File: config.mk
export PLATFORM = ihp-sg13g2
export DESIGN_NAME = rf_wr_arbiter
export DESIGN_NICKNAME = d
export VERILOG_FILES = /design/src/rtl/rf_arb_pkg.sv /design/src/rtl/rf_wr_arbiter.sv
export SDC_FILE = /design/constraint.sdc
export NUM_CORES = 1
export LEC_CHECK = 0
export BUFFER_PORTS_ARGS = -buffer_cell sg13g2_buf_2
export CORE_AREA = 20 20 83 86
export DETAILED_ROUTE_END_ITERATION = 10
export DIE_AREA = 0 0 103 106
export GPL_TIMING_DRIVEN = 0
export HOLD_SLACK_MARGIN = 0.06
export PLACE_DENSITY_LB_ADDON = 0.05
export SLEW_MARGIN = 20
export SYNTH_ARGS = -nofsm -noshare
export SYNTH_HDL_FRONTEND = slang
export SYNTH_SLANG_ARGS = --single-unit
File: constraint.sdc
create_clock -name clk -period 0.8 [get_ports clk]
set_input_delay 0.12 -clock clk [delete_from_list [all_inputs] [get_ports clk]]
set_output_delay 0.12 -clock clk [all_outputs]
set_load 0.005 [all_outputs]
File: src/rtl/rf_arb_pkg.sv
// Shared constants for the register-file write-port arbiter: state encoding,
// requester IDs and default datapath widths.
package rf_arb_pkg;

    localparam int DEF_DATA_W = 4;
    localparam int DEF_ADDR_W = 2;

    typedef logic [1:0] state_t;

    // Encoding 2'd3 is unused and decodes to IDLE.
    localparam state_t IDLE  = 2'd0;
    localparam state_t WRITE = 2'd1;
    localparam state_t ACK   = 2'd2;

    localparam logic REQ_CORE   = 1'b0;
    localparam logic REQ_LOADER = 1'b1;

endpackage

File: src/rtl/rf_wr_arbiter.sv
// Two-requester arbiter for the single register-file write port (IDLE -> WRITE -> ACK).
// Define RF_ARB_FIXED_PRIO_EN for fixed req0 priority; default is round-robin.
module rf_wr_arbiter
    import rf_arb_pkg::*;
#(
    parameter int DATA_W = DEF_DATA_W,
    parameter int ADDR_W = DEF_ADDR_W
) (
    input  logic              clk,
    input  logic              rst,
    input  logic              req0_valid,
    input  logic [ADDR_W-1:0] req0_addr,
    input  logic [DATA_W-1:0] req0_data,
    output logic              req0_ack,
    input  logic              req1_valid,
    input  logic [ADDR_W-1:0] req1_addr,
    input  logic [DATA_W-1:0] req1_data,
    output logic              req1_ack,
    output logic              rf_we,
    output logic [ADDR_W-1:0] rf_waddr,
    output logic [DATA_W-1:0] rf_wdata,
    output logic              grant_id,
    output logic              busy
);

    state_t            state_q, state_d;
    logic              grant_q, grant_d;
    logic [ADDR_W-1:0] addr_q,  addr_d;
    logic [DATA_W-1:0] data_q,  data_d;
    logic              rr_q;
    logic              pick_core;

`ifdef RF_ARB_FIXED_PRIO_EN
    assign rr_q = REQ_CORE;
`else
    logic rr_d;

    // The requester just served loses priority for the next contention.
    always_comb begin
        rr_d = rr_q;
        if (state_q == ACK) begin
            rr_d = ~grant_q;
        end
    end

    always_ff @(posedge clk) begin
        if (rst) begin
            rr_q <= REQ_CORE;
        end else begin
            rr_q <= rr_d;
        end
    end
`endif

    assign pick_core = req0_valid && (!req1_valid || (rr_q == REQ_CORE));

    always_comb begin
        state_d = state_q;
        grant_d = grant_q;
        addr_d  = addr_q;
        data_d  = data_q;
        case (state_q)
            WRITE: state_d = ACK;
            ACK:   state_d = IDLE;
            default: begin
                state_d = IDLE;
                if (req0_valid || req1_valid) begin
                    state_d = WRITE;
                    if (pick_core) begin
                        grant_d = REQ_CORE;
                        addr_d  = req0_addr;
                        data_d  = req0_data;
                    end else begin
                        grant_d = REQ_LOADER;
                        addr_d  = req1_addr;
                        data_d  = req1_data;
                    end
                end
            end
        endcase
    end

    always_ff @(posedge clk) begin
        if (rst) begin
            state_q <= IDLE;
            grant_q <= REQ_CORE;
            addr_q  <= '0;
            data_q  <= '0;
        end else begin
            state_q <= state_d;
            grant_q <= grant_d;
            addr_q  <= addr_d;
            data_q  <= data_d;
        end
    end

    // Outputs decode purely from registered state, so they are glitch-free Moore outputs.
    assign rf_we    = (state_q == WRITE);
    assign rf_waddr = addr_q;
    assign rf_wdata = data_q;
    assign req0_ack = (state_q == ACK) && (grant_q == REQ_CORE);
    assign req1_ack = (state_q == ACK) && (grant_q == REQ_LOADER);
    assign grant_id = grant_q;
    assign busy     = (state_q == WRITE) || (state_q == ACK);

endmodule

# Word-level counts from Yosys, hierarchy flattened
# Index checks and enable logic that the tools add are counted.
# W data, S select, Z words.
[word_totals]
register_bits = 10
input_bits = 16
out_inout_bits = 11
elab_cells = 24
[op_classes]
eq_ne = 2
mux = 5
bitwise_logic = 3
n_reduce_logical = 9
[op_table]
columns = ["op", "n"]
rows = [
  ["$mux W4", 1],
  ["$pmux W2 S2", 1],
  ["$logic_and A1 B1 Y1", 3],
  ["$logic_or A1 B1 Y1", 3],
  ["$not A1 Y1", 3],
  ["$eq A2 B1 Y1 const B", 1],
  ["$eq A2 B2 Y1 const B", 1],
  ["$mux W1", 2],
  ["$mux W2", 1],
  ["$reduce_and A2 Y1", 1],
  ["$reduce_or A2 Y1", 1],
  ["$logic_not A1 Y1", 1],
]

# Depth between registers and ports, before layout
# Gate-level depths: netlist (run 1).
[depth]
ltp_word = 4
ltp_mapped = 4

# Worst setup path before layout (run 1)
# No wires, ideal clock.
[synth_timing]
path_kind = "register -> register"
from = "register state_q[0]"
to = "register addr_q[0], in the netlist rf_waddr[0]"
setup_time_ns = 0.139
arrival_time_ns = 0.601
t_required_ns = 0.661
setup_slack_ns = 0.060
path_stages_with_launch = 4
synth_period_minus_slack_ns = 0.740
path_cell_list = "dfrbpq_1 -> xnor2_1 -> nand2_2 -> a221oi_1"
[synth_between]
elab_chain_len = 4
elab_cells_between_ends = 5
cone_classes = "eq/ne (2); bitwise (1); reduce/logical (2)"
[synth_lines]
columns = ["element", "line_no", "source"]
rows = [
  ["from (decl)", "rf_wr_arbiter.sv:26", "state_t state_q, state_d;"],
  ["from (signal assigned)", "rf_wr_arbiter.sv:90", "state_q <= state_d;"],
  ["$eq A2 B1 Y1 or $eq A2 B2 Y1 (tied branches)", "rf_wr_arbiter.sv:62", "case (state_q)"],
  ["$reduce_or A2 Y1 (no line) *", "--", ""],
  ["$not A1 Y1 (no line) *", "--", ""],
  ["$reduce_and A2 Y1 (no line) *", "--", ""],
  ["to (signal assigned)", "rf_wr_arbiter.sv:92", "addr_q <= addr_d;"],
  ["to (decl)", "rf_wr_arbiter.sv:28", "logic [ADDR_W-1:0] addr_q, addr_d;"],
]
# Every way passes the cells marked *; elsewhere a longest branch is shown, timed or not.
# A chain may end at the register's enable or synchronous reset.

# Worst setup path in the final report (run 1)
[layout_timing]
from = "register state_q[0]"
to = "register data_q[1], in the netlist rf_wdata[1]"
[layout_between]
elab_chain_len = 4
elab_cells_between_ends = 5
cone_classes = "eq/ne (2); bitwise (1); reduce/logical (2)"
[layout_lines]
columns = ["element", "line_no", "source"]
rows = [
  ["$eq A2 B1 Y1 or $eq A2 B2 Y1 (tied branches)", "rf_wr_arbiter.sv:62", ""],
  ["$reduce_or A2 Y1 (no line) *", "--", ""],
  ["$not A1 Y1 (no line) *", "--", ""],
  ["$reduce_and A2 Y1 (no line) *", "--", ""],
  ["to (signal assigned)", "rf_wr_arbiter.sv:93", "data_q <= data_d;"],
  ["to (decl)", "rf_wr_arbiter.sv:29", "logic [DATA_W-1:0] data_q, data_d;"],
]
# Marks and branches as above.

==> impl_metrics.json, run 1 <==
{
  "synthesis.instances": 65,
  "grt_antenna_before_repair": 0,
  "timing.critical_path.required_ps": 840,
  "rows": 16,
  "worst_slack_ps": -85.3,
  "metal3_usage_pct": 6.29,
  "area_delta_synth_final_pct": 44.6,
  "path_clk_slew_ps": 60,
  "regToRegSetupSlack_ps": -90,
  "arrival_ps": 920,
  "ys_warn_count": 1,
  "critical_path.endpoint": "rf_wdata[1]",
  "ys_types": 18,
  "drv_cap": 0,
  "finalCoreUtilization_pct": 38.9,
  "die_y_um": 106,
  "final-instance-count-excl-fill": 114,
  "pwr-share-clk_pct": 14.9,
  "dieWidth_um": 103,
  "start_util_pct": 26.9,
  "startpoint": "state_q[0]",
  "drt-vias-per-instance": 5.05,
  "first_global_vias": 642,
  "cp-start-kind": "register",
  "layout_worst_path_cycle_share_pct": 111,
  "power_density_nw_per_um2": 833,
  "timing.final.setup_violations": 10,
  "die_area_um2": 10900,
  "pre_cts_ws_ps": -200,
  "detailedRoute.firstIterationViolations": 24,
  "max_slew.worst_pin.slew_ps": 198,
  "yosys_most_used_dff": "sg13g2_dfrbpq_1",
  "hpwl_mm": 2.06,
  "setup_repair_after_global_routing_missed_its_margin": "true",
  "synthesis.area_per_instance_um2": 15.6,
  "grtUsagemetal2_pct": 8.28,
  "htree_levels": 1,
  "reg2reg_from": "state_q[0]",
  "clock_tree_from_tritoncts": "done",
  "hold_class": "input pin to register",
  "crit_path_end_kind": "register",
  "power.switching_w": 0.000254,
  "synth.yosys.seq_area_share_pct": 48.2,
  "failing_checks": "setup timing",
  "pins_over_their_fanout_limit": 0,
  "layout-drive-gt1-share_pct": 34.2,
  "io-pin-count": 27,
  "metal4_resource_use_gr_pct": 0,
  "rr_endpoint": "rf_wdata[1]",
  "worst_skew_pair_later_pin_latency_ps": 160,
  "switching_share_pct": 20.8,
  "status": "finished, violations left",
  "final_weighted_congestion_of_routability_driven_global_placement": 0.536,
  "post-route-drc-count": 0,
  "nNetsFinal": 132,
  "antenna_cells_inserted": 0,
  "numCtsBuffers": 3,
  "maxSlewViolCount": 0,
  "hold_viol": 0,
  "coreArea_um2": 3770,
  "layout_common_cells": "30 x sg13g2_buf_2, 12 x sg13g2_a221oi_1, 11 x sg13g2_buf_1",
  "max_freq_mhz": 1130,
  "route.antenna.remaining_nets": 0,
  "p_leak_nw": 148,
  "maxSlewHeadroom_pct": 92.1,
  "vias": 576,
  "post_drt_wl_per_cell_um": 23.5,
  "pwr-share-comb_pct": 22.3,
  "classification_of_the_worst_setup_path": "register to register",
  "fin_worst_skew_ps": 2.98,
  "commonest_non_fill_non_tap_cell_in_the_layout": "sg13g2_buf_2",
  "syn-cell-area_um2": 1020,
  "dp.cells": 101,
  "clock_sink_count": 10,
  "seq_power_share_pct": 62.8,
  "drtPass1Iterations": 4,
  "r2r_depth": 5,
  "wirelength_mm": 2.68,
  "clk_root_buffer_cell": "sg13g2_buf_2",
  "n_tap_cell": 0,
  "setup_tns_ps": -559,
  "min_period_ps": 885,
  "vdd_drop_max_uv": 5090,
  "number_of_buffers_on_the_longest_clock_path": 2,
  "cell_internal_pwr_w": 0.000970,
  "grt-busiest-layer": "Metal2",
  "wire_length_of_the_first_global_routing_pass_mm": 4.07,
  "largest_net_degree_at_the_start_of_global_routing": 9,
  "gr-total-overflow": 0,
  "global_route.usage.total_pct": 3.57,
  "port-buffer-count": 25,
  "synth.ff_latch_count": 10,
  "timing.critical_path.fanout_max": 7
}
worst max-delay path, cell delays in order, from the launching register on:
cell	delay (ps)
sg13g2_dfrbpq_2	220
sg13g2_xnor2_1	170
sg13g2_inv_2	100
sg13g2_buf_2	100
sg13g2_a221oi_1	90
sg13g2_a221oi_1	100
timing repair:
item / in CTS / in global routing
pin swaps: 6 / 3
resized for setup: 4 / 3
hold buffers: 0 / 0
hold endpoints to repair: 0 / 0
setup buffers: 10 / 3
setup endpoints to repair: 10 / 11
sequential cells by signal (all words and copies together) (netlist names):
register,count
grant_id,1
rf_waddr,2
rf_wdata,4
rr_q,1
state_q,2
worst min-delay path by stage:
| stage | depth (start not counted) | end | slack [ps] | from |
|---|---|---|---|---|
| after CTS | 3 | rf_wdata[2] | 130 | req1_data[2] |
| after global placement | 2 | rf_waddr[1] | 290 | rf_waddr[1] |
| after detailed placement | 2 | rf_wdata[2] | 300 | rf_wdata[2] |
| after global routing | 3 | rf_wdata[2] | 120 | req1_data[2] |
| final | 3 | rf_wdata[2] | 140 | req1_data[2] |
| after floorplan | 2 | rf_waddr[0] | 240 | req1_addr[0] |
cell usage after synthesis (all sizes together), types with 2 or more instances:
library cell / instances / area (um^2)
dfrbpq: 10 / 490
and2: 8 / 72.6
inv: 10 / 56.2
nor2b: 3 / 27.2
nand2b: 2 / 18.1
nand2: 3 / 25.4
buf: 3 / 23.6
a221oi: 12 / 174
a21oi: 2 / 18.1
o21ai: 6 / 54.4
nor3: 2 / 18.1
layer usage:
layer   share of wire [%]  routed length (um)  vias to the layer above
Metal1                  -                   -                      327
Metal2                 53                1410                      249
Metal3                 47                1270                        0
Metal4                  0                   0                        0
Metal5                  0                   0                        -
power groups by stage:
stage	logic (W)	clock network [W]	registers (W)
after floorplan	0.000114	0	0.000776
after global placement	0.000218	0	0.000778
after detailed placement	0.000222	0	0.000780
after CTS	0.000262	0.000195	0.000769
after global routing	0.000303	0.000214	0.000774
final	0.000273	0.000182	0.000769
cell families after synthesis:
logic type	Yosys count	synth area share, %
DFF	10	48.2
xor gates and xnor gates	1	1.43
AOI/OAI and AO/OA	20	24.3
other	1	0.714
and+or+nand+nor	20	17.5
buffers and inverters	13	7.86
cell type report:
| type | count | area (um^2) |
|---|---|---|
| Fill cell | 258 | 2300 |
| Multi-Input combinational cell | 41 | 457 |
| Timing Repair Buffer | 38 | 347 |
| Clock buffer | 3 | 27.2 |
| Sequential cell | 10 | 494 |
| Inverter | 10 | 56.2 |
| Tie cell | 10 | 72.6 |
| Buffer | 2 | 16.3 |
per-stage QoR:
| stage | cell area [um^2] | hold slack (ps) | total power [W] |
|---|---|---|---|
| 5_1_grt | 1470 | 123 | 0.00129 |
| 2_1_floorplan | 1080 | 238 | 0.000891 |
| 3_3_place_gp | 1310 | 295 | 0.000996 |
| 3_5_place_dp | 1320 | 296 | 0.00100 |
| 6_report | 1470 | 138 | 0.00122 |
| 4_1_cts | 1450 | 125 | 0.00123 |
Note: power is estimated with default switching activity, not from simulation.
==> run 2: changes to the inputs <==
Settings changed: SKIP_CTS_REPAIR_TIMING from default to 1.
==> run 2 against run 1 <==
  * The run still ends with setup timing unresolved
  * Utilization fell by 0.53 points
  * Register-to-register slack barely moved
  * Clock skew up 1.4 ps
  * Worst hold slack got worse by 1.2 ps
  * Clock power is essentially flat
  * Final area decreased by 1.4%
  * Maximum frequency rose by 0.51%
  * Non-clock buffer count is 3 lower
  * Via count is 2.8% lower
  * Critical path depth did not move
  * Combinational power barely moved
  * Setup slack better by 4.5 ps
  * Critical endpoint is now rf_waddr[0]
==> impl_metrics.json, run 2 (synthesis results as in run 1) <==
{
  "fin_worst_skew_ps": 4.34,
  "drt-vias-per-instance": 5.05,
  "min_period_ps": 881,
  "number_of_buffers_on_the_longest_clock_path": 2,
  "pre_cts_ws_ps": -200,
  "largest_net_degree_at_the_start_of_global_routing": 9,
  "post_drt_wl_per_cell_um": 23.8,
  "max_freq_mhz": 1140,
  "classification_of_the_worst_setup_path": "register to register",
  "worst_slack_ps": -80.8,
  "commonest_non_fill_non_tap_cell_in_the_layout": "sg13g2_buf_2",
  "first_global_vias": 618,
  "critical_path.n_buffers_inverters": 2,
  "drv_cap": 0,
  "path_clk_slew_ps": 60,
  "max_slew.worst_pin.slew_ps": 205,
  "layout-drive-gt1-share_pct": 36.0,
  "hold_class": "input pin to register",
  "route.antenna.remaining_nets": 0,
  "layout_common_cells": "31 x sg13g2_buf_2, 12 x sg13g2_a221oi_1, 10 x sg13g2_tiehi",
  "hold_viol": 0,
  "detailedRoute.firstIterationViolations": 27,
  "n_tap_cell": 0,
  "nNetsFinal": 129,
  "vdd_drop_max_uv": 4960,
  "arrival_ps": 910,
  "setup_repair_after_global_routing_missed_its_margin": "true",
  "maxSlewViolCount": 0,
  "rows": 16,
  "clock_tree_from_tritoncts": "done",
  "pins_over_their_fanout_limit": 0,
  "timing.final.setup_violations": 7,
  "status": "finished, violations left",
  "hpwl_mm": 2.06,
  "grt_antenna_before_repair": 0,
  "htree_levels": 1,
  "start_util_pct": 26.9,
  "critical_path.cell_chain": "xnor2_1, buf_2, nand2_2, buf_2, a221oi_1",
  "die_area_um2": 10900,
  "failing_checks": "setup timing",
  "clk_root_buffer_cell": "sg13g2_buf_2",
  "gr-total-overflow": 0,
  "crit_path_end_kind": "register",
  "wire_length_of_the_first_global_routing_pass_mm": 3.97,
  "holdWs_ps": 136,
  "most_common_cell_on_crit_path": "sg13g2_buf_2",
  "vias": 560,
  "antenna_cells_inserted": 0,
  "maxSlewHeadroom_pct": 91.8,
  "final_weighted_congestion_of_routability_driven_global_placement": 0.536,
  "die_y_um": 106,
  "port-buffer-count": 25,
  "clock_sink_count": 10,
  "cell_type_group_with_the_largest_total_delay_on_the_critical_path": "buffers and inverters",
  "numCtsBuffers": 3,
  "cp-start-kind": "register",
  "post-route-drc-count": 0,
  "p_leak_nw": 148,
  "timing.critical_path.fanout_max": 4,
  "global_route.usage.total_pct": 3.50,
  "layout_worst_path_cycle_share_pct": 110,
  "dieWidth_um": 103,
  "cp_slowest_stage_delay_ps": 210,
  "slowest_cell_on_the_critical_path": "sg13g2_dfrbpq_2",
  "coreArea_um2": 3770,
  "worst_skew_pair_later_pin_latency_ps": 160,
  "area_delta_synth_final_pct": 42.7,
  "largest_register_ffs": 4,
  "drtPass1Iterations": 4,
  "power_density_nw_per_um2": 843,
  "wirelength_mm": 2.65,
  "timing.critical_path.required_ps": 820,
  "io-pin-count": 27
}
[run 2: power breakdown]
part           internal (W)  total [W]  switching (W)
sequential         0.000748   0.000770      0.0000219
clock             0.0000748   0.000182       0.000107
combinational      0.000147   0.000271       0.000124
[run 2: area by class of cell]
cell class	count	area, um^2
Fill cell	265	2320
Sequential cell	10	494
Multi-Input combinational cell	41	457
Timing Repair Buffer	34	319
Tie cell	10	72.6
Inverter	10	56.2
Clock buffer	3	27.2
Buffer	3	23.6
[run 2: worst paths after layout]
path / start / end / slack, ps / depth (start not counted)
setup / recovery: state_q[1] / rf_waddr[0] / -80 / 5
hold / removal: req1_data[2] / rf_wdata[2] / 140 / 3
setup reg to reg: state_q[1] / rf_waddr[0] / -80 / 5
hold reg to reg: rf_waddr[0] / rf_waddr[0] / 310 / 2
[run 2: worst register-to-register path, stage by stage, from the launching register on]
cell and delay [ps]:
sg13g2_dfrbpq_2 210, sg13g2_xnor2_1 130, sg13g2_buf_2 120, sg13g2_nand2_2 60
sg13g2_buf_2 100, sg13g2_a221oi_1 140
[run 2: stage by stage]
stage / power, W / cells / utilization (%) / instance area (um^2) / setup TNS [ps]
2_1_floorplan: 0.000891 / 74 / - / 1080 / 0
3_3_place_gp: 0.000996 / 99 / 34.7 / 1310 / -529
3_5_place_dp: 0.00100 / 101 / 35.0 / 1320 / -1020
4_1_cts: 0.00118 / 104 / 35.8 / 1350 / -934
5_1_grt: 0.00129 / 111 / 38.4 / 1450 / -977
6_report: 0.00122 / 111 / 38.4 / 1450 / -427
[run 2: routing by layer]
metal | GRT usage [%] | wire [um] | vias up
Metal2 | 8.05 | 1370 | 236
Metal3 | 6.19 | 1270 | 2
Metal5 | 0 | 0 | -
Metal1 | - | - | 322
Metal4 | 0 | 4 | 0
==> run 3: changes to the inputs <==
Settings changed: BUFFER_PORTS_ARGS -buffer_cell sg13g2_buf_2 to default, DONT_BUFFER_PORTS from default to 1.
==> run 3 against run 2 <==
  * The run still ends with setup timing unresolved
  * Maximum frequency grew 1.2%
  * Worst hold slack lost 65 ps
  * Clock skew shrank 2.9 ps
  * Register-to-register slack is essentially flat
  * Die area is the same
  * First-iteration DRC count shrank 37%
  * Utilization shrank 7.2 points
  * Critical endpoint is now rf_wdata[3]
  * Highest routed layer is now Metal3
==> impl_metrics.json, run 3 (synthesis results as in run 1) <==
{
  "status": "finished, violations left",
  "failing_checks": "setup timing",
  "final-instance-count-excl-fill": 85,
  "number_of_buffers_on_the_longest_clock_path": 2,
  "nFillCells": 267,
  "multiInputGateArea_um2": 443,
  "antenna_cells_inserted": 0,
  "worst_slack_ps": -70.4,
  "max_freq_mhz": 1150,
  "route.antenna.remaining_nets": 0,
  "grt_antenna_before_repair": 0,
  "first_global_vias": 532,
  "post_drt_wl_per_cell_um": 30.3,
  "final_weighted_congestion_of_routability_driven_global_placement": 0.522,
  "wirelength_mm": 2.57,
  "htree_levels": 1,
  "maxSlewViolCount": 0,
  "clock_tree_from_tritoncts": "done",
  "setup_repair_after_global_routing_missed_its_margin": "true",
  "layout-drive-gt1-share_pct": 12.9,
  "finalCoreUtilization_pct": 31.2,
  "metal3_usage_pct": 5.99,
  "rows": 16,
  "pre_cts_ws_ps": -98.7,
  "vias": 468,
  "layout_worst_path_cycle_share_pct": 109,
  "wire_length_of_the_first_global_routing_pass_mm": 3.76,
  "maxSlewHeadroom_pct": 92.7,
  "pins_over_their_fanout_limit": 0,
  "largest_register_ffs": 4,
  "timing.final.setup_violations": 9,
  "seq_power_share_pct": 69.2,
  "fin_worst_skew_ps": 1.43,
  "power_density_nw_per_um2": 952,
  "pwr-share-clk_pct": 16.2,
  "timing.critical_path.fanout_max": 7,
  "post-route-drc-count": 0,
  "largest_net_degree_at_the_start_of_global_routing": 9,
  "drv_cap": 0,
  "max_slew.worst_pin.slew_ps": 182,
  "numCtsBuffers": 3,
  "drtPass1Iterations": 4,
  "global_route.usage.total_pct": 3.41,
  "hold_class": "input pin to register",
  "switching_share_pct": 20.4,
  "drt-vias-per-instance": 5.51,
  "die_y_um": 106,
  "nNetsFinal": 103,
  "die_area_um2": 10900,
  "dieWidth_um": 103,
  "p_leak_nw": 163,
  "coreArea_um2": 3770,
  "worst_skew_pair_later_pin_latency_ps": 160,
  "timing.critical_path.required_ps": 820,
  "dp.cells": 76,
  "n_tap_cell": 0,
  "clk_root_buffer_cell": "sg13g2_buf_2",
  "commonest_non_fill_non_tap_cell_in_the_layout": "sg13g2_a221oi_1",
  "classification_of_the_worst_setup_path": "register to register",
  "path_clk_slew_ps": 60,
  "metal4_resource_use_gr_pct": 0,
  "grtUsagemetal2_pct": 7.91,
  "gr-total-overflow": 0,
  "hold_viol": 0,
  "power.switching_w": 0.000229,
  "detailedRoute.firstIterationViolations": 17,
  "io-pin-count": 27,
  "clock_sink_count": 10,
  "port-buffer-count": 0,
  "cp-start-kind": "register",
  "pwr-share-comb_pct": 14.6,
  "layout_common_cells": "12 x sg13g2_a221oi_1, 10 x sg13g2_tiehi, 9 x sg13g2_buf_1",
  "grt-busiest-layer": "Metal2",
  "cell_internal_pwr_w": 0.000893,
  "hpwl_mm": 1.98,
  "start_util_pct": 26.9,
  "area_delta_synth_final_pct": 15.9,
  "min_period_ps": 870,
  "vdd_drop_max_uv": 5050,
  "holdWs_ps": 71.5,
  "sequential_cell_area_um2": 494,
  "arrival_ps": 890,
  "crit_path_end_kind": "register"
}
## run 3: changes by cell type in the layout (fill, tap and decap cells not counted), sizes merged
cell / previous run / this run
buf: 40 / 14
## run 3: per-stage QoR
step                      power (W)  setup TNS, ps  instance area, um^2
after floorplan            0.000891              0                 1080
after global placement     0.000933           -563                 1080
after detailed placement   0.000936           -534                 1100
after CTS                   0.00112           -722                 1120
after global routing        0.00118          -1050                 1180
final                       0.00112           -386                 1180
## run 3: worst max-delay path, cell delays in order (launching register included)
cell	delay [ps]
sg13g2_dfrbpq_2	210
sg13g2_xnor2_1	160
sg13g2_nand2_2	170
sg13g2_a221oi_1	180
## run 3: worst paths after layout
path	slack (ps)	endpoint	depth (start not counted)	start
setup / recovery	-70	rf_wdata[3]	3	state_q[1]
hold / removal	70	rf_wdata[0]	2	req1_data[0]
setup reg to reg	-70	rf_wdata[3]	3	state_q[1]
hold reg to reg	320	rf_wdata[0]	2	rf_wdata[0]
## run 3: cell type report
type	instances	area share [%]
Sequential cell	10	41.9
Multi-Input combinational cell	41	37.6
Tie cell	10	6.16
Timing Repair Buffer	8	4.93
Inverter	10	4.93
Clock buffer	3	2.31
Buffer	3	2.16
## run 3: metal layers
metal	share of wire (%)	wire length, um
Metal2	50	1290
Metal3	50	1280
Metal4	0	0
Metal5	0	0
## run 3: power groups by stage
stage | Combinational [W] | Sequential (W) | Clock, W
3_3_place_gp | 0.000144 | 0.000789 | 0
3_5_place_dp | 0.000146 | 0.000790 | 0
2_1_floorplan | 0.000114 | 0.000776 | 0
6_report | 0.000164 | 0.000776 | 0.000181
5_1_grt | 0.000186 | 0.000781 | 0.000211
4_1_cts | 0.000147 | 0.000777 | 0.000197
